**config.mk**
```make
export PLATFORM = asap7
export DESIGN_NAME = rom_frame_stats
export DESIGN_NICKNAME = d
export VERILOG_FILES = /design/src/rtl/rom_frame_stats.sv
export SDC_FILE = /design/constraint.sdc
export NUM_CORES = 1
export LEC_CHECK = 0
export ABC_AREA = 1
export BUFFER_PORTS_ARGS = -buffer_cell BUFx2_ASAP7_75t_R
export CORE_ASPECT_RATIO = 0.75
export CORE_MARGIN = 1
export CORE_UTILIZATION = 45
export CORNER = TC
export DETAILED_ROUTE_END_ITERATION = 10
export HOLD_SLACK_MARGIN = 8.0
export SETUP_SLACK_MARGIN = 15.0
export SYNTH_ARGS = -nofsm -noshare
export SYNTH_HDL_FRONTEND = slang
export SYNTH_SLANG_ARGS = --single-unit
```
**constraint.sdc**
```tcl
# times in ps, capacitances in fF
create_clock -name clk -period 961 [get_ports clk]
set_clock_uncertainty 10 [all_clocks]
set_input_delay 48.05 -clock clk [delete_from_list [all_inputs] [get_ports clk]]
set_output_delay 48.05 -clock clk [all_outputs]
set_load 5 [all_outputs]
```
**src/rtl/rom_frame_stats.sv**
```systemverilog
// Frame statistics engine: accumulates sum, min, max and word count over one
// frame of ROM read data and publishes the results with a one-cycle strobe.
module rom_frame_stats #(
    parameter int DATA_W    = 16,
    parameter int FRAME_LEN = 100,
    parameter int CNT_W     = 7
) (
    input  logic                    clk,
    input  logic                    rst,
    input  logic                    start,
    input  logic                    abort,
    input  logic                    in_valid,
    input  logic [DATA_W-1:0]       in_data,
    output logic                    busy,
    output logic                    stat_valid,
    output logic                    frame_err,
    output logic [DATA_W+CNT_W-1:0] sum_out,
    output logic [DATA_W-1:0]       min_out,
    output logic [DATA_W-1:0]       max_out,
    output logic [CNT_W-1:0]        count_out
);

    localparam int SUM_W = DATA_W + CNT_W;
    localparam logic [CNT_W-1:0] LAST_IDX = CNT_W'(FRAME_LEN - 1);

    typedef enum logic [1:0] {
        S_IDLE  = 2'd0,
        S_ACCUM = 2'd1,
        S_DONE  = 2'd2
    } state_t;

    state_t state, state_nxt;

    logic [SUM_W-1:0]  acc_sum;
    logic [DATA_W-1:0] acc_min;
    logic [DATA_W-1:0] acc_max;
    logic [CNT_W-1:0]  acc_cnt;
    logic              err_pend, err_pend_nxt;

    logic clear, take, last_word;

    assign last_word = (acc_cnt == LAST_IDX);

    // Completion takes priority over abort when both land on the last word.
    always_comb begin
        state_nxt    = state;
        err_pend_nxt = err_pend;
        clear        = 1'b0;
        take         = 1'b0;
        case (state)
            S_IDLE: begin
                if (start) begin
                    state_nxt = S_ACCUM;
                    clear     = 1'b1;
                end
            end
            S_ACCUM: begin
                take = in_valid;
                if (in_valid && last_word) begin
                    state_nxt    = S_DONE;
                    err_pend_nxt = 1'b0;
                end else if (abort) begin
                    state_nxt    = S_DONE;
                    err_pend_nxt = 1'b1;
                end
            end
            S_DONE:  state_nxt = S_IDLE;
            default: state_nxt = S_IDLE;
        endcase
    end

    always_ff @(posedge clk or posedge rst) begin
        if (rst) begin
            state    <= S_IDLE;
            err_pend <= 1'b0;
        end else begin
            state    <= state_nxt;
            err_pend <= err_pend_nxt;
        end
    end

    // Working registers
    always_ff @(posedge clk or posedge rst) begin
        if (rst) begin
            acc_sum <= '0;
            acc_min <= '1;
            acc_max <= '0;
            acc_cnt <= '0;
        end else if (clear) begin
            acc_sum <= '0;
            acc_min <= '1;
            acc_max <= '0;
            acc_cnt <= '0;
        end else if (take) begin
            acc_sum <= acc_sum + {{CNT_W{1'b0}}, in_data};
            acc_min <= (in_data < acc_min) ? in_data : acc_min;
            acc_max <= (in_data > acc_max) ? in_data : acc_max;
            acc_cnt <= acc_cnt + 1'b1;
        end
    end

    // Result registers load on the edge that leaves DONE.
    always_ff @(posedge clk or posedge rst) begin
        if (rst) begin
            busy       <= 1'b0;
            stat_valid <= 1'b0;
            frame_err  <= 1'b0;
            sum_out    <= '0;
            min_out    <= '0;
            max_out    <= '0;
            count_out  <= '0;
        end else begin
            busy       <= (state_nxt != S_IDLE);
            stat_valid <= (state == S_DONE);
            if (state == S_DONE) begin
                frame_err <= err_pend;
                sum_out   <= acc_sum;
                min_out   <= acc_min;
                max_out   <= acc_max;
                count_out <= acc_cnt;
            end
        end
    end

endmodule

```
**asap7_excerpts/config.mk**
```make
# Excerpt of asap7/config.mk
# A value set with ?= is a default, which the design's own settings replace.
export DONT_USE_CELLS          = *x1p*_ASAP7* *xp*_ASAP7*
export DONT_USE_CELLS          += SDF* ICG*
export IO_PLACER_H             ?= M4
export IO_PLACER_V             ?= M5
export PLACE_DENSITY ?= 0.60
export MIN_ROUTING_LAYER       ?= M2
export MIN_CLK_ROUTING_LAYER   ?= M4
export MAX_ROUTING_LAYER       ?= M7
```
**asap7_excerpts/tech.lef**
```lef
# Excerpt of asap7/lef/asap7_tech_1x_201209.lef
LAYER M1
  TYPE ROUTING ;
  DIRECTION VERTICAL ;
  PITCH 0.036 ;
  WIDTH 0.018 ;
END M1
LAYER M2
  TYPE ROUTING ;
  DIRECTION HORIZONTAL ;
  WIDTH 0.018 ;
  PITCH 0.045 0.036 ;
END M2
LAYER M3
  TYPE ROUTING ;
  DIRECTION VERTICAL ;
  PITCH 0.036 ;
  WIDTH 0.018 ;
END M3
LAYER M4
  TYPE ROUTING ;
  DIRECTION HORIZONTAL ;
  PITCH 0.048 ;
  WIDTH 0.024 ;
END M4
LAYER M5
  TYPE ROUTING ;
  DIRECTION VERTICAL ;
  PITCH 0.048 ;
  WIDTH 0.024 ;
END M5
LAYER M6
  TYPE ROUTING ;
  DIRECTION HORIZONTAL ;
  PITCH 0.064 ;
  WIDTH 0.032 ;
END M6
LAYER M7
  TYPE ROUTING ;
  DIRECTION VERTICAL ;
  PITCH 0.064 ;
  WIDTH 0.032 ;
  TYPE ROUTING ;
  DIRECTION VERTICAL ;
END M7
# Excerpt of asap7/lef/asap7sc7p5t_28_R_1x_220121a.lef
SITE asap7sc7p5t
  CLASS CORE ;
  SIZE 0.054 BY 0.270 ;
END asap7sc7p5t
```
**asap7_excerpts/setRC.tcl**
```tcl
# Excerpt of asap7/setRC.tcl
# kohm/um and fF/um, for estimates until the routed wires are extracted.
set_layer_rc -layer M2 -resistance 4.62311E-02 -capacitance 1.84542E-01
set_layer_rc -layer M3 -resistance 3.63251E-02 -capacitance 1.53955E-01
set_layer_rc -layer M4 -resistance 2.03083E-02 -capacitance 1.89434E-01
set_layer_rc -layer M5 -resistance 1.93005E-02 -capacitance 1.71593E-01
set_layer_rc -layer M6 -resistance 1.18619E-02 -capacitance 1.76146E-01
set_layer_rc -layer M7 -resistance 1.25311E-02 -capacitance 1.47030E-01
set_wire_rc -signal -resistance 3.23151E-02 -capacitance 1.73323E-01
set_wire_rc -clock -resistance 5.13971E-02 -capacitance 1.44549E-01
```
**asap7_excerpts/cells.lib**
```liberty
/* Excerpt of the cell library that the flow read, with its values unchanged. It holds, for a
   selection of cell families, the type with the most total area after synthesis of the first run.
   Some cells of the worst setup path after synthesis of the first run are included. Some of that
   path's arcs have their delay table, with only the index points near the path's slews and loads.
   Where several tables fit an arc's edges, the slowest sets its delay; tables that set no delay on
   this path are left out. The other tables are samples, cut to their first index points. Units and
   nominal conditions, the same in each file, are given once. Everything else is left out. */
/* asap7/lib/NLDM/asap7sc7p5t_AO_RVT_TT_nldm_211120.lib.gz */
library (asap7sc7p5t_AO_RVT_TT_nldm_211120) {
  delay_model : table_lookup;
  capacitive_load_unit (1,ff);
  leakage_power_unit : "1pW";
  time_unit : "1ps";
  voltage_unit : "1V";
  nom_temperature : 25;
  nom_voltage : 0.7;
  operating_conditions (PVT_0P7V_25C) {
    process : 1;
    temperature : 25;
    voltage : 0.7;
  }
  lu_table_template (delay_template_7x7_x1) {
    variable_1 : input_net_transition;
    variable_2 : total_output_net_capacitance;
  }
  cell (AOI21x1_ASAP7_75t_R) {
    area : 0.11664;
    pin (Y) {
      direction : output;
      function : "(!A1 * !B) + (!A2 * !B)";
      timing () {
        related_pin : "A1";
        timing_sense : negative_unate;
        timing_type : combinational;
        cell_fall (delay_template_7x7_x1) {
          index_1 ("20, 40, 80, 160");
          index_2 ("1.44, 2.88, 5.76");
          values ( \
            "14.8763, 19.2206, 27.3657", \
            "19.3821, 25.0564, 34.2292", \
            "25.2465, 32.6864, 45.0458", \
            "32.806, 42.8356, 59.5936" \
          );
        }
      }
    }
    pin (A1) {
      direction : input;
      capacitance : 1.11252;
      rise_capacitance : 1.09883;
      fall_capacitance : 1.11252;
    }
    pin (A2) {
      direction : input;
      capacitance : 0.963289;
      rise_capacitance : 0.963289;
      fall_capacitance : 0.962465;
    }
    pin (B) {
      direction : input;
      capacitance : 1.13437;
      rise_capacitance : 1.13437;
      fall_capacitance : 1.1324;
    }
  }
}
/* asap7/lib/NLDM/asap7sc7p5t_INVBUF_RVT_TT_nldm_220122.lib.gz */
library (asap7sc7p5t_INVBUF_RVT_TT_nldm_211120) {
  lu_table_template (delay_template_7x7_x1) {
    variable_1 : input_net_transition;
    variable_2 : total_output_net_capacitance;
  }
  cell (BUFx2_ASAP7_75t_R) {
    area : 0.0729;
    pin (Y) {
      direction : output;
      function : "A";
      timing () {
        related_pin : "A";
        timing_sense : positive_unate;
        timing_type : combinational;
        cell_fall (delay_template_7x7_x1) {
          index_1 ("5, 10");
          index_2 ("5.76, 11.52, 23.04");
          values ( \
            "26.7805, 36.4587, 55.2937", \
            "28.4881, 38.1668, 57.0363" \
          );
        }
      }
    }
    pin (A) {
      direction : input;
      capacitance : 0.534279;
      rise_capacitance : 0.534279;
      fall_capacitance : 0.53423;
    }
  }
  cell (INVx1_ASAP7_75t_R) {
    area : 0.04374;
    pin (Y) {
      direction : output;
      function : "!A";
      timing () {
        related_pin : "A";
        timing_sense : negative_unate;
        timing_type : combinational;
        cell_fall (delay_template_7x7_x1) {
          index_1 ("10, 20, 40, 80");
          index_2 ("1.44, 2.88");
          values ( \
            "10.1596, 14.8368", \
            "13.3743, 18.4017", \
            "17.8226, 24.5832", \
            "23.7179, 33.1966" \
          );
        }
      }
    }
    pin (A) {
      direction : input;
      capacitance : 0.619928;
      rise_capacitance : 0.619928;
      fall_capacitance : 0.619647;
    }
  }
}
/* asap7/lib/NLDM/asap7sc7p5t_OA_RVT_TT_nldm_211120.lib.gz */
library (asap7sc7p5t_OA_RVT_TT_nldm_211120) {
  cell (OAI21x1_ASAP7_75t_R) {
    area : 0.11664;
    leakage_power () {
      value : 140.085;
    }
    pin (Y) {
      direction : output;
      function : "(!A1 * !A2) + (!B)";
    }
    pin (A1) {
      direction : input;
      capacitance : 1.1124;
      rise_capacitance : 1.1124;
      fall_capacitance : 1.09705;
    }
    pin (A2) {
      direction : input;
      capacitance : 0.952497;
      rise_capacitance : 0.952497;
      fall_capacitance : 0.952422;
    }
    pin (B) {
      direction : input;
      capacitance : 1.25069;
      rise_capacitance : 1.24855;
      fall_capacitance : 1.25069;
    }
  }
}
/* asap7/lib/NLDM/asap7sc7p5t_SEQ_RVT_TT_nldm_220123.lib */
library (asap7sc7p5t_SEQ_RVT_TT_nldm_220123) {
  power_lut_template (passive_power_template_7x1) {
    variable_1 : input_transition_time;
  }
  cell (DFFASRHQNx1_ASAP7_75t_R) {
    area : 0.37908;
    leakage_power () {
      value : 288.555;
    }
    pin (QN) {
      direction : output;
      function : "IQN";
    }
    pin (CLK) {
      direction : input;
      capacitance : 0.462899;
      rise_capacitance : 0.462899;
      fall_capacitance : 0.461096;
      internal_power () {
        when : "(!D * !RESETN * !SETN * !QN)";
        rise_power (passive_power_template_7x1) {
          index_1 ("5, 10");
          values ( \
            "0.267014, 0.264108" \
          );
        }
      }
    }
    pin (D) {
      direction : input;
      capacitance : 0.561679;
      rise_capacitance : 0.561679;
      fall_capacitance : 0.558755;
    }
    pin (RESETN) {
      direction : input;
      capacitance : 0.73979;
      rise_capacitance : 0.73979;
      fall_capacitance : 0.737324;
    }
    pin (SETN) {
      direction : input;
      capacitance : 1.07945;
      rise_capacitance : 1.07724;
      fall_capacitance : 1.07945;
    }
    ff (IQN,IQNN) {
      clear : "!SETN";
      clocked_on : "CLK";
      next_state : "!D";
      preset : "!RESETN";
    }
  }
}
/* asap7/lib/NLDM/asap7sc7p5t_SIMPLE_RVT_TT_nldm_211120.lib.gz */
library (asap7sc7p5t_SIMPLE_RVT_TT_nldm_211120) {
  lu_table_template (delay_template_7x7_x1) {
    variable_1 : input_net_transition;
    variable_2 : total_output_net_capacitance;
  }
  cell (AND2x2_ASAP7_75t_R) {
    area : 0.08748;
    pin (Y) {
      direction : output;
      function : "(A * B)";
      timing () {
        related_pin : "B";
        timing_sense : positive_unate;
        timing_type : combinational;
        cell_fall (delay_template_7x7_x1) {
          index_1 ("20, 40, 80");
          index_2 ("1.44, 2.88");
          values ( \
            "24.3725, 27.4639", \
            "30.8326, 34.0313", \
            "39.9316, 43.3393" \
          );
        }
      }
    }
    pin (A) {
      direction : input;
      capacitance : 0.483326;
      rise_capacitance : 0.483326;
      fall_capacitance : 0.470103;
    }
    pin (B) {
      direction : input;
      capacitance : 0.526322;
      rise_capacitance : 0.526025;
      fall_capacitance : 0.526322;
    }
  }
  cell (FAx1_ASAP7_75t_R) {
    area : 0.20412;
    pin (CON) {
      direction : output;
      function : "(!A * !B) + (!A * !CI) + (!B * !CI)";
      timing () {
        related_pin : "CI";
        timing_sense : negative_unate;
        timing_type : combinational;
        when : "(!A * B)";
        cell_rise (delay_template_7x7_x1) {
          index_1 ("10, 20, 40");
          index_2 ("0.72, 1.44, 2.88, 5.76");
          values ( \
            "20.0723, 25.8776, 37.3081, 60.1437", \
            "23.0903, 28.9828, 40.3977, 63.193", \
            "29.4827, 35.5839, 47.0042, 69.6555" \
          );
        }
      }
    }
    pin (SN) {
      direction : output;
      function : "(A * B * !CI) + (A * !B * CI) + (!A * B * CI) + (!A * !B * !CI)";
    }
    pin (A) {
      direction : input;
      capacitance : 1.82696;
      rise_capacitance : 1.82329;
      fall_capacitance : 1.82696;
    }
    pin (B) {
      direction : input;
      capacitance : 1.99671;
      rise_capacitance : 1.99586;
      fall_capacitance : 1.99671;
    }
    pin (CI) {
      direction : input;
      capacitance : 1.49446;
      rise_capacitance : 1.4923;
      fall_capacitance : 1.49446;
    }
  }
  cell (NAND2x1_ASAP7_75t_R) {
    area : 0.08748;
    pin (Y) {
      direction : output;
      function : "(!A) + (!B)";
      timing () {
        related_pin : "A";
        timing_sense : negative_unate;
        timing_type : combinational;
        cell_rise (delay_template_7x7_x1) {
          index_1 ("20, 40");
          index_2 ("0.72, 1.44, 2.88");
          values ( \
            "15.7507, 18.7545, 24.5881", \
            "21.3315, 25.3203, 32.1452" \
          );
        }
      }
    }
    pin (A) {
      direction : input;
      capacitance : 0.990183;
      rise_capacitance : 0.990183;
      fall_capacitance : 0.953971;
    }
    pin (B) {
      direction : input;
      capacitance : 0.990331;
      rise_capacitance : 0.988843;
      fall_capacitance : 0.990331;
    }
  }
  cell (NOR2x1_ASAP7_75t_R) {
    area : 0.08748;
    leakage_power () {
      value : 82.0628;
    }
    pin (Y) {
      direction : output;
      function : "(!A * !B)";
    }
    pin (A) {
      direction : input;
      capacitance : 1.00136;
      rise_capacitance : 0.963743;
      fall_capacitance : 1.00136;
    }
    pin (B) {
      direction : input;
      capacitance : 1.01718;
      rise_capacitance : 1.01718;
      fall_capacitance : 1.01471;
    }
  }
}
```
The excerpt's cells in the synthesized netlist of the first run:

Instances and area
* DFFASRHQNx1: number 130, total area 49.280 µm²
* NOR2x1: number 125, total area 10.935 µm²
* OAI21x1: number 77, total area 8.981 µm²
* INVx1: number 163, total area 7.130 µm²
* AOI21x1: number 54, total area 6.299 µm²
* NAND2x1: number 71, total area 6.211 µm²
* AND2x2: number 24, total area 2.100 µm²
* BUFx2: number 22, total area 1.604 µm²
* FAx1: number 1, total area 0.204 µm²
* other types (28): number 265, total area 31.624 µm²
* all cells: number 932, total area 124.367 µm²

Worst setup path after synthesis of the first run, arc by arc:

Ideal clock, no wire load.

* path type: input to register
* arrival at the input port: 48.0 ps

Arc by arc
* BUFx2: pins A -> Y, edges fall -> fall, input slew 0.0 ps, fanout 8, load capacitance 7.44 fF, arc delay 27.9 ps
* NAND2x1: pins A -> Y, edges fall -> rise, input slew 29.1 ps, fanout 2, load capacitance 1.14 fF, arc delay 20.3 ps
* INVx1: pins A -> Y, edges rise -> fall, input slew 21.3 ps, fanout 1, load capacitance 1.49 fF, arc delay 13.9 ps
* FAx1: pins CI -> CON, edges fall -> rise, input slew 15.1 ps, fanout 3, load capacitance 2.57 fF, arc delay 36.5 ps
* INVx1: pins A -> Y, edges rise -> fall, input slew 65.2 ps, fanout 2, load capacitance 2.10 fF, arc delay 25.4 ps
* NAND3x1: pins C -> Y, edges fall -> rise, input slew 28.6 ps, fanout 3, load capacitance 2.93 fF, arc delay 32.1 ps
* AOI21x1: pins A1 -> Y, edges rise -> fall, input slew 40.7 ps, fanout 3, load capacitance 2.55 fF, arc delay 23.9 ps
* NAND2x1: pins B -> Y, edges fall -> rise, input slew 27.8 ps, fanout 2, load capacitance 2.20 fF, arc delay 22.4 ps
* AOI21x1: pins A1 -> Y, edges rise -> fall, input slew 26.8 ps, fanout 3, load capacitance 2.71 fF, arc delay 20.6 ps
* AND2x2: pins B -> Y, edges fall -> fall, input slew 25.5 ps, fanout 1, load capacitance 1.00 fF, arc delay 25.2 ps
* NOR2x1: pins A -> Y, edges fall -> rise, input slew 8.8 ps, fanout 1, load capacitance 0.56 fF, arc delay 10.0 ps

* data arrival time: 306.2 ps
* data required time: 928.7 ps
* path slack: 622.5 ps

==> results of run 1 <==
[area by class of cell]
type	instances	area share
Clock buffer	22	0.0300
Clock inverter	7	0.00412
Tie cell	130	0.0401
Timing Repair Buffer	113	0.0594
Inverter	173	0.0547
Multi-Input combinational cell	583	0.442
Tap cell	106	0.0218
Sequential cell	130	0.348
[kinds of logic (layout without fill, tap and decap cells)]
kind of cell	after synthesis	count (layout)	share of synthesized area
simple gates	280	280	0.217
compound gates	255	255	0.226
buf+inv	218	315	0.0996
flops	130	130	0.396
xor+xnor	38	38	0.0495
fa+ha+maj	10	10	0.0111
other cells	1	130	0.000352
[stage by stage]
step / setup slack (ps) / instance area, µm²
final: 493 / 142
after global placement: 505 / 135
after floorplan: 382 / 130
after detailed placement: 502 / 135
after global routing: 470 / 142
after CTS: 496 / 142
[worst register-to-register path, stage delays in order, from the launching register on]
cell and delay (ps):
DFFASRHQNx1 71, INVx1 18, NOR2x1 24, NAND2x2 49, INVx1 90, NOR2x1 86
INVx1 63, OAI22x1 30
[flip-flops by register name (all words and copies together) (netlist names)]
name and cells:
state 2, err_pend 1, busy 1, min_out 16, frame_err 1, acc_sum 23
acc_min 16, acc_cnt 7, sum_out 23, count_out 7, acc_max 16, stat_valid 1
max_out 16
[worst paths after layout]
kind,endpoint,slack (ps),cells past startpoint
min reg2reg,err_pend,50,1
max in group asynchronous,acc_sum[7],734,5
min in group asynchronous,busy,14,4
max,acc_sum[12],493,7
max reg2reg,acc_sum[12],493,7
min,acc_min[13],12,4
[per-layer routing]
metal  share of wire  global-route usage
M5             0.021              0.0181
M6                 0                   0
M2              0.46               0.233
M3              0.45               0.159
M4             0.068              0.0227
M7                 0                   0
[layout by cell type, fill, tap and decap left out, types with 10 or more instances in the layout]
cell / n
AND2x2: 24
AND3x1: 12
AO21x1: 90
AOI211x1: 15
AOI21x1: 54
BUFx10: 20
BUFx2: 110
DFFASRHQNx1: 130
INVx1: 162
INVx2: 10
NAND2x1: 71
NAND3x1: 23
NOR2x1: 125
OAI21x1: 77
TIEHIx1: 130
XNOR2x2: 12
XOR2x2: 22
[power breakdown]
| part | leakage, nW | internal [mW] | switching (mW) | total (mW) |
|---|---|---|---|---|
| logic | 68.5 | 0.158 | 0.266 | 0.423 |
| registers | 21.0 | 0.216 | 0.0525 | 0.269 |
| clock network | 6.99 | 0.0941 | 0.0664 | 0.161 |
==> results.md, run 1 <==
- Status: finished, final reports clean
- Most common cell in the synthesized netlist: INVx1
- Slew HR: 0.255
- Ys flop type: DFFASRHQNx1
- DR iter-0 viols: 139
- CTS tree: done
- Port Buffers: 85
- Period utilisation layout: 0.487
- Post-synth top cells: INVx1 (163), DFFASRHQNx1 (130), NOR2x1 (125), AO21x1 (90), OAI21x1 (77)
- Max clock buf depth: 2
- Vias/cell: 6.53
- Yosys cell types: 37
- DP HPWL: approximately 1800 µm
- Number of global-route vias before repair: 7494
- Critical Path Start: state[1]
- Antenna Cells: 0
- CTS Hold Bufs: 23
- Pre-antenna DRT Iters: 4
- Post-Place Cells: 1211
- Worst Path Arrival: 516 ps
- RSZ-0062 raised after global routing: no
- Routed length on M4: around 170 µm
- Routed WL: 2420 µm
- Fin. max-slew vios: 0
- Storage cell area: 49.3 µm²
- Gr ovfl total: 0
- Area delta synth->final: 14.0%
- Slowest-stage cell, CP: INVx1
- Final Hold Viols: 0
- Synthesis-stage register bit count: 130
- DR DRC count: 0
- Critical path class: reg2reg
- CP cell instances: INVx1, NOR2x1, NAND2x2, INVx1, NOR2x1, INVx1, OAI22x1
- Critical path's most frequent cell: INVx1
- Synth top area cells: DFFASRHQNx1 (40%), NOR2x1 (8.8%), OAI21x1 (7.2%)
- # Max-Cap Violations: 0
- Power Total: 852 µW
- Post-synthesis cell area: 124 µm²
- Lkg Pwr: slightly below 100 nW
- Hold Crit Class: in2reg
- WL/cell: 1.91 µm
- Critical path's largest stage delay: 88 ps
- Multi-input gate area: ~63 µm²
- Post-CTS Setup Inserts: 0
- Post-CTS resize count: 0
- Hold_sp: in_data[13]
- Root buf cell: BUFx4
- Final setup fails: 0
- Final setup TNS: 0 ps
- Start of the worst register-to-register path: state[1]
- Critical path's top delay family: buffers and inverters
- Yosys top cell area share: 0.396
- Clock transition at path regs: 17 ps
- Clock tree sinks: between 100 and 150
- Syn Inst Count: 932
- Global-route wire length before repair: 3890 µm
- Crit start category: flip-flop
- CTS buffer count: 17
- H-tree depth: 4
- PwrDens: between 6000 and 7000 mW/mm²
- Skew-Pair Late Insertion Delay: 85 ps
- FFs w/ async S/R, synth: 1.00
- Leading area contributor after synthesis: DFFASRHQNx1
- Vias: 8259
- Fillcell total: 1534
- Buffers and inverters on the worst path: 3
- Core area: 274 µm²
- Util after Layout: 0.517
- Worst Tran Pin Value: 238 ps
- Sequential cell area fraction in the yosys report: 0.396
- Ys Warns: 1
- GP Congestion: 0.559
- Placement Rows: 53
- Die area: 348 µm²
- M3 wire length: about 1100 µm
- Share of cells above drive strength 1: 0.206
- DIE HEIGHT: 16.4 µm
- Worst-path fanout max: 17
- Hold_ws: 11.9 ps
- Wire length on M2: 1120 µm
- Layout Cells excl Fill: 1264
- Initial Util: 0.453
- Final antenna-violating net count: 0
- CP Capture Type: flip-flop
- Average size of a mapped cell: 0.133 µm²
- WP data required: 1009 ps
- I/O pin cnt: 86
- Post-route minimum period: 468 ps
- Max IR drop VDD: between 1.5 and 2 mV
- Total GRT Usage: 0.0880
- F_max: 2.14 GHz
- Nets: 1170
- Die Wd: 21.2 µm
- Largest net degree at the start of global routing: 102
(Power assumes the default switching activity.)
==> run 2: changes to the inputs <==
--- a/config.mk
+++ b/config.mk
@@ -13,6 +13,7 @@
 export CORNER = TC
 export DETAILED_ROUTE_END_ITERATION = 10
 export HOLD_SLACK_MARGIN = 8.0
+export PLACE_DENSITY = 0.67
 export SETUP_SLACK_MARGIN = 15.0
 export SYNTH_ARGS = -nofsm -noshare
 export SYNTH_HDL_FRONTEND = slang
==> constraint.sdc (replaced) <==
# times in ps, capacitances in fF
create_clock -name clk -period 430 [get_ports clk]
set_clock_uncertainty 10 [all_clocks]
set_input_delay 21.5 -clock clk [delete_from_list [all_inputs] [get_ports clk]]
set_output_delay 21.5 -clock clk [all_outputs]
set_load 5 [all_outputs]
==> run 2 against run 1 <==
Net effect: sequential share of layout area is 0.87 points lower; design area is 2.6% higher; hold slack worse by 2.0 ps; maximum frequency is 31% higher; sequential power is 120% higher; first-iteration DRC count is 28% higher; global-route usage is 0.67 points higher; setup slack worse by 420 ps; count of clock-buffer cells in the layout is 1 lower; power is 130% higher; critical path depth is 2 higher; critical endpoint is now acc_min[13]; highest routed layer unchanged.
==> results.md, run 2 (same netlist as run 1, synthesis figures left out) <==
- Status: finished, final reports clean
- CTS tree: done
- Nets: 1215 (+3.8%)
- Final setup TNS: 0 ps (unchanged)
- Slew HR: 0.301 (+0.0458)
- Most frequent cells in the layout: INVx1 (162), BUFx2 (146), DFFASRHQNx1 (130), TIEHIx1 (130), NOR2x1 (125)
- Share of cells above drive strength 1: 0.237 (+0.0310)
- Die Wd: 21.2 µm (unchanged)
- Crit start category: flip-flop
- DP HPWL: 1850 µm (+2.8%)
- DIE HEIGHT: 16.4 µm (unchanged)
- Root buf cell: BUFx4
- Routed WL: 2580 µm (+6.4%)
- Pre-antenna DRT Iters: 4 (unchanged)
- CP Capture Type: flip-flop
- Global-route wire length before repair: 4160 µm (+6.8%)
- Max clock buf depth: 2 (unchanged)
- Max IR drop VDD: 3.43 mV (+130%)
- F_max: 2.79 GHz (+31%)
- # Max-Cap Violations: 0 (unchanged)
- CTS buffer count: 17 (unchanged)
- Final setup fails: 0 (unchanged)
- Fin. max-slew vios: 0 (unchanged)
- GP Congestion: 0.560 (+0.16%)
- Area delta synth->final: 16.9%
- RSZ-0062 raised after global routing: no
- P_int: 1.05 mW (+120%)
- Wire length on M2: 1140 µm (+1.6%)
- WL/cell: 1.96 µm (+2.6%)
- Final Hold Viols: 0 (unchanged)
- Largest net degree at the start of global routing: 102 (unchanged)
- Vias: 8664 (+4.9%)
- Skew-Pair Late Insertion Delay: 86 ps (about the same)
- Pre-CTS setup slack: 82.8 ps (-419 ps)
- Placement Rows: 53 (unchanged)
- WP data required: 481 ps (-528 ps)
- H-tree depth: 4 (unchanged)
- Sw Share: 0.454 (+0.00307)
- Largest registers: acc_sum (23), sum_out (23)
- Clock tree sinks: 130 (unchanged)
- Post-route minimum period: 358 ps (-109 ps)
- Routed length on M4: 236 µm (+43%)
- Lkg Pwr: 101 nW (+4.7%)
- Flop pwr share: 0.311 (-0.004)
- Most common cell after layout, fill and taps aside: INVx1
- I/O pin cnt: 86 (unchanged)
- Initial Util: 0.453 (unchanged)
- Worst-path fanout max: 15 (-2)
- Antenna Cells: 0 (unchanged)
- Clock power frac: 0.189 (about the same)
- Final antenna-violating net count: 0 (unchanged)
- M3 wire length: 1140 µm (+5.6%)
- Gr ovfl total: 0 (unchanged)
- Critical path class: reg2reg
- Final Cell Area: 145 µm² (+2.6%)
- Dpl cell area: 136 µm² (+0.67%)
- Worst Tran Pin Value: 224 ps (-14.7 ps)
- Number of global-route vias before repair: 8007 (+6.8%)
- Core area: 274 µm² (unchanged)
- Total GRT Usage: 0.0947 (+0.00670)
- Setup ws final: 71.6 ps (-422 ps)
- Psw: 875 µW (+130%)
- PwrDens: 13300 mW/mm² (+120%)
- Port Buffers: 85 (unchanged)
- Post-CTS resize count: 0 (unchanged)
- DR DRC count: 0 (unchanged)
- Hold Crit Class: in2reg
- Die area: 348 µm² (unchanged)
- Worst Path Arrival: 409 ps (-106 ps)
- Vias/cell: 6.61 (+1.1%)
- Period utilisation layout: 0.834 (+0.347)
- Post-CTS Setup Inserts: 0 (unchanged)
- DR iter-0 viols: 178 (+28%)
- Clock transition at path regs: 16 ps (about the same)
- Comb pwr share: 0.500 (+0.003)
## run 2: area by class of cell
cell class | instances | area (µm²)
Clock buffer | 21 | 4.05
Clock inverter | 10 | 0.904
Inverter | 173 | 7.76
Timing Repair Buffer | 158 | 11.9
Fill cell | 1498 | 129
Sequential cell | 130 | 49.3
Multi-Input combinational cell | 583 | 62.7
Tie cell | 130 | 5.69
Tap cell | 106 | 3.09
## run 2: path summary, 6_finish.rpt
| kind | to | cells after the start | startpoint | slack (ps) |
|---|---|---|---|---|
| max reg2reg | acc_min[13] | 9 | state[1] | 72 |
| max | acc_min[13] | 9 | state[1] | 72 |
| min reg2reg | err_pend | 1 | err_pend | 49 |
| max in group asynchronous | acc_sum[6] | 7 | rst | 279 |
| min | acc_max[12] | 5 | in_data[12] | 10 |
| min in group asynchronous | acc_min[15] | 6 | rst | 12 |
## run 2: critical path: stages, from the launching register on
cell	delay [ps]
DFFASRHQNx1	71
INVx1	18
NOR2x1	25
NAND2x2	32
OR2x2	31
NOR2x2	29
INVx2	53
AOI211x1	21
BUFx2	27
OAI21x1	11
## run 2: metal layers
| metal | vias up | share of wire | global-route usage |
|---|---|---|---|
| M2 | 4822 | 0.44 | 0.252 |
| M1 | 3324 | - | - |
| M3 | 458 | 0.44 | 0.171 |
| M4 | 60 | 0.092 | 0.0243 |
| M7 | - | 0 | 0 |
| M5 | 0 | 0.024 | 0.0198 |
| M6 | 0 | 0 | 0 |
## run 2: power by group through the flow
stage | combinational, mW | clock (mW) | sequential [mW]
5_1_grt | 1.01 | 0.380 | 0.609
4_1_cts | 0.969 | 0.368 | 0.600
3_5_place_dp | 0.953 | 0 | 0.607
3_3_place_gp | 0.947 | 0 | 0.606
2_1_floorplan | 0.818 | 0 | 0.593
6_report | 0.963 | 0.364 | 0.600
## run 2: repair_timing
| item | 4_1_cts | 5_1_grt |
|---|---|---|
| hold buffers | 60 | 0 |
| endpoints found under the hold margin | 100 | 0 |
| setup endpoints to repair | 0 | 0 |
## run 2: stage by stage
step	hold slack [ps]	util	power [mW]	cells
finish	9.89	0.530	1.93	1311
global route	9.17	0.530	2.00	1311
CTS	8.07	0.530	1.94	1311
detailed placement	37.3	0.496	1.56	1220
global placement	37.1	0.496	1.55	1220
floorplan	18.7	-	1.41	1061
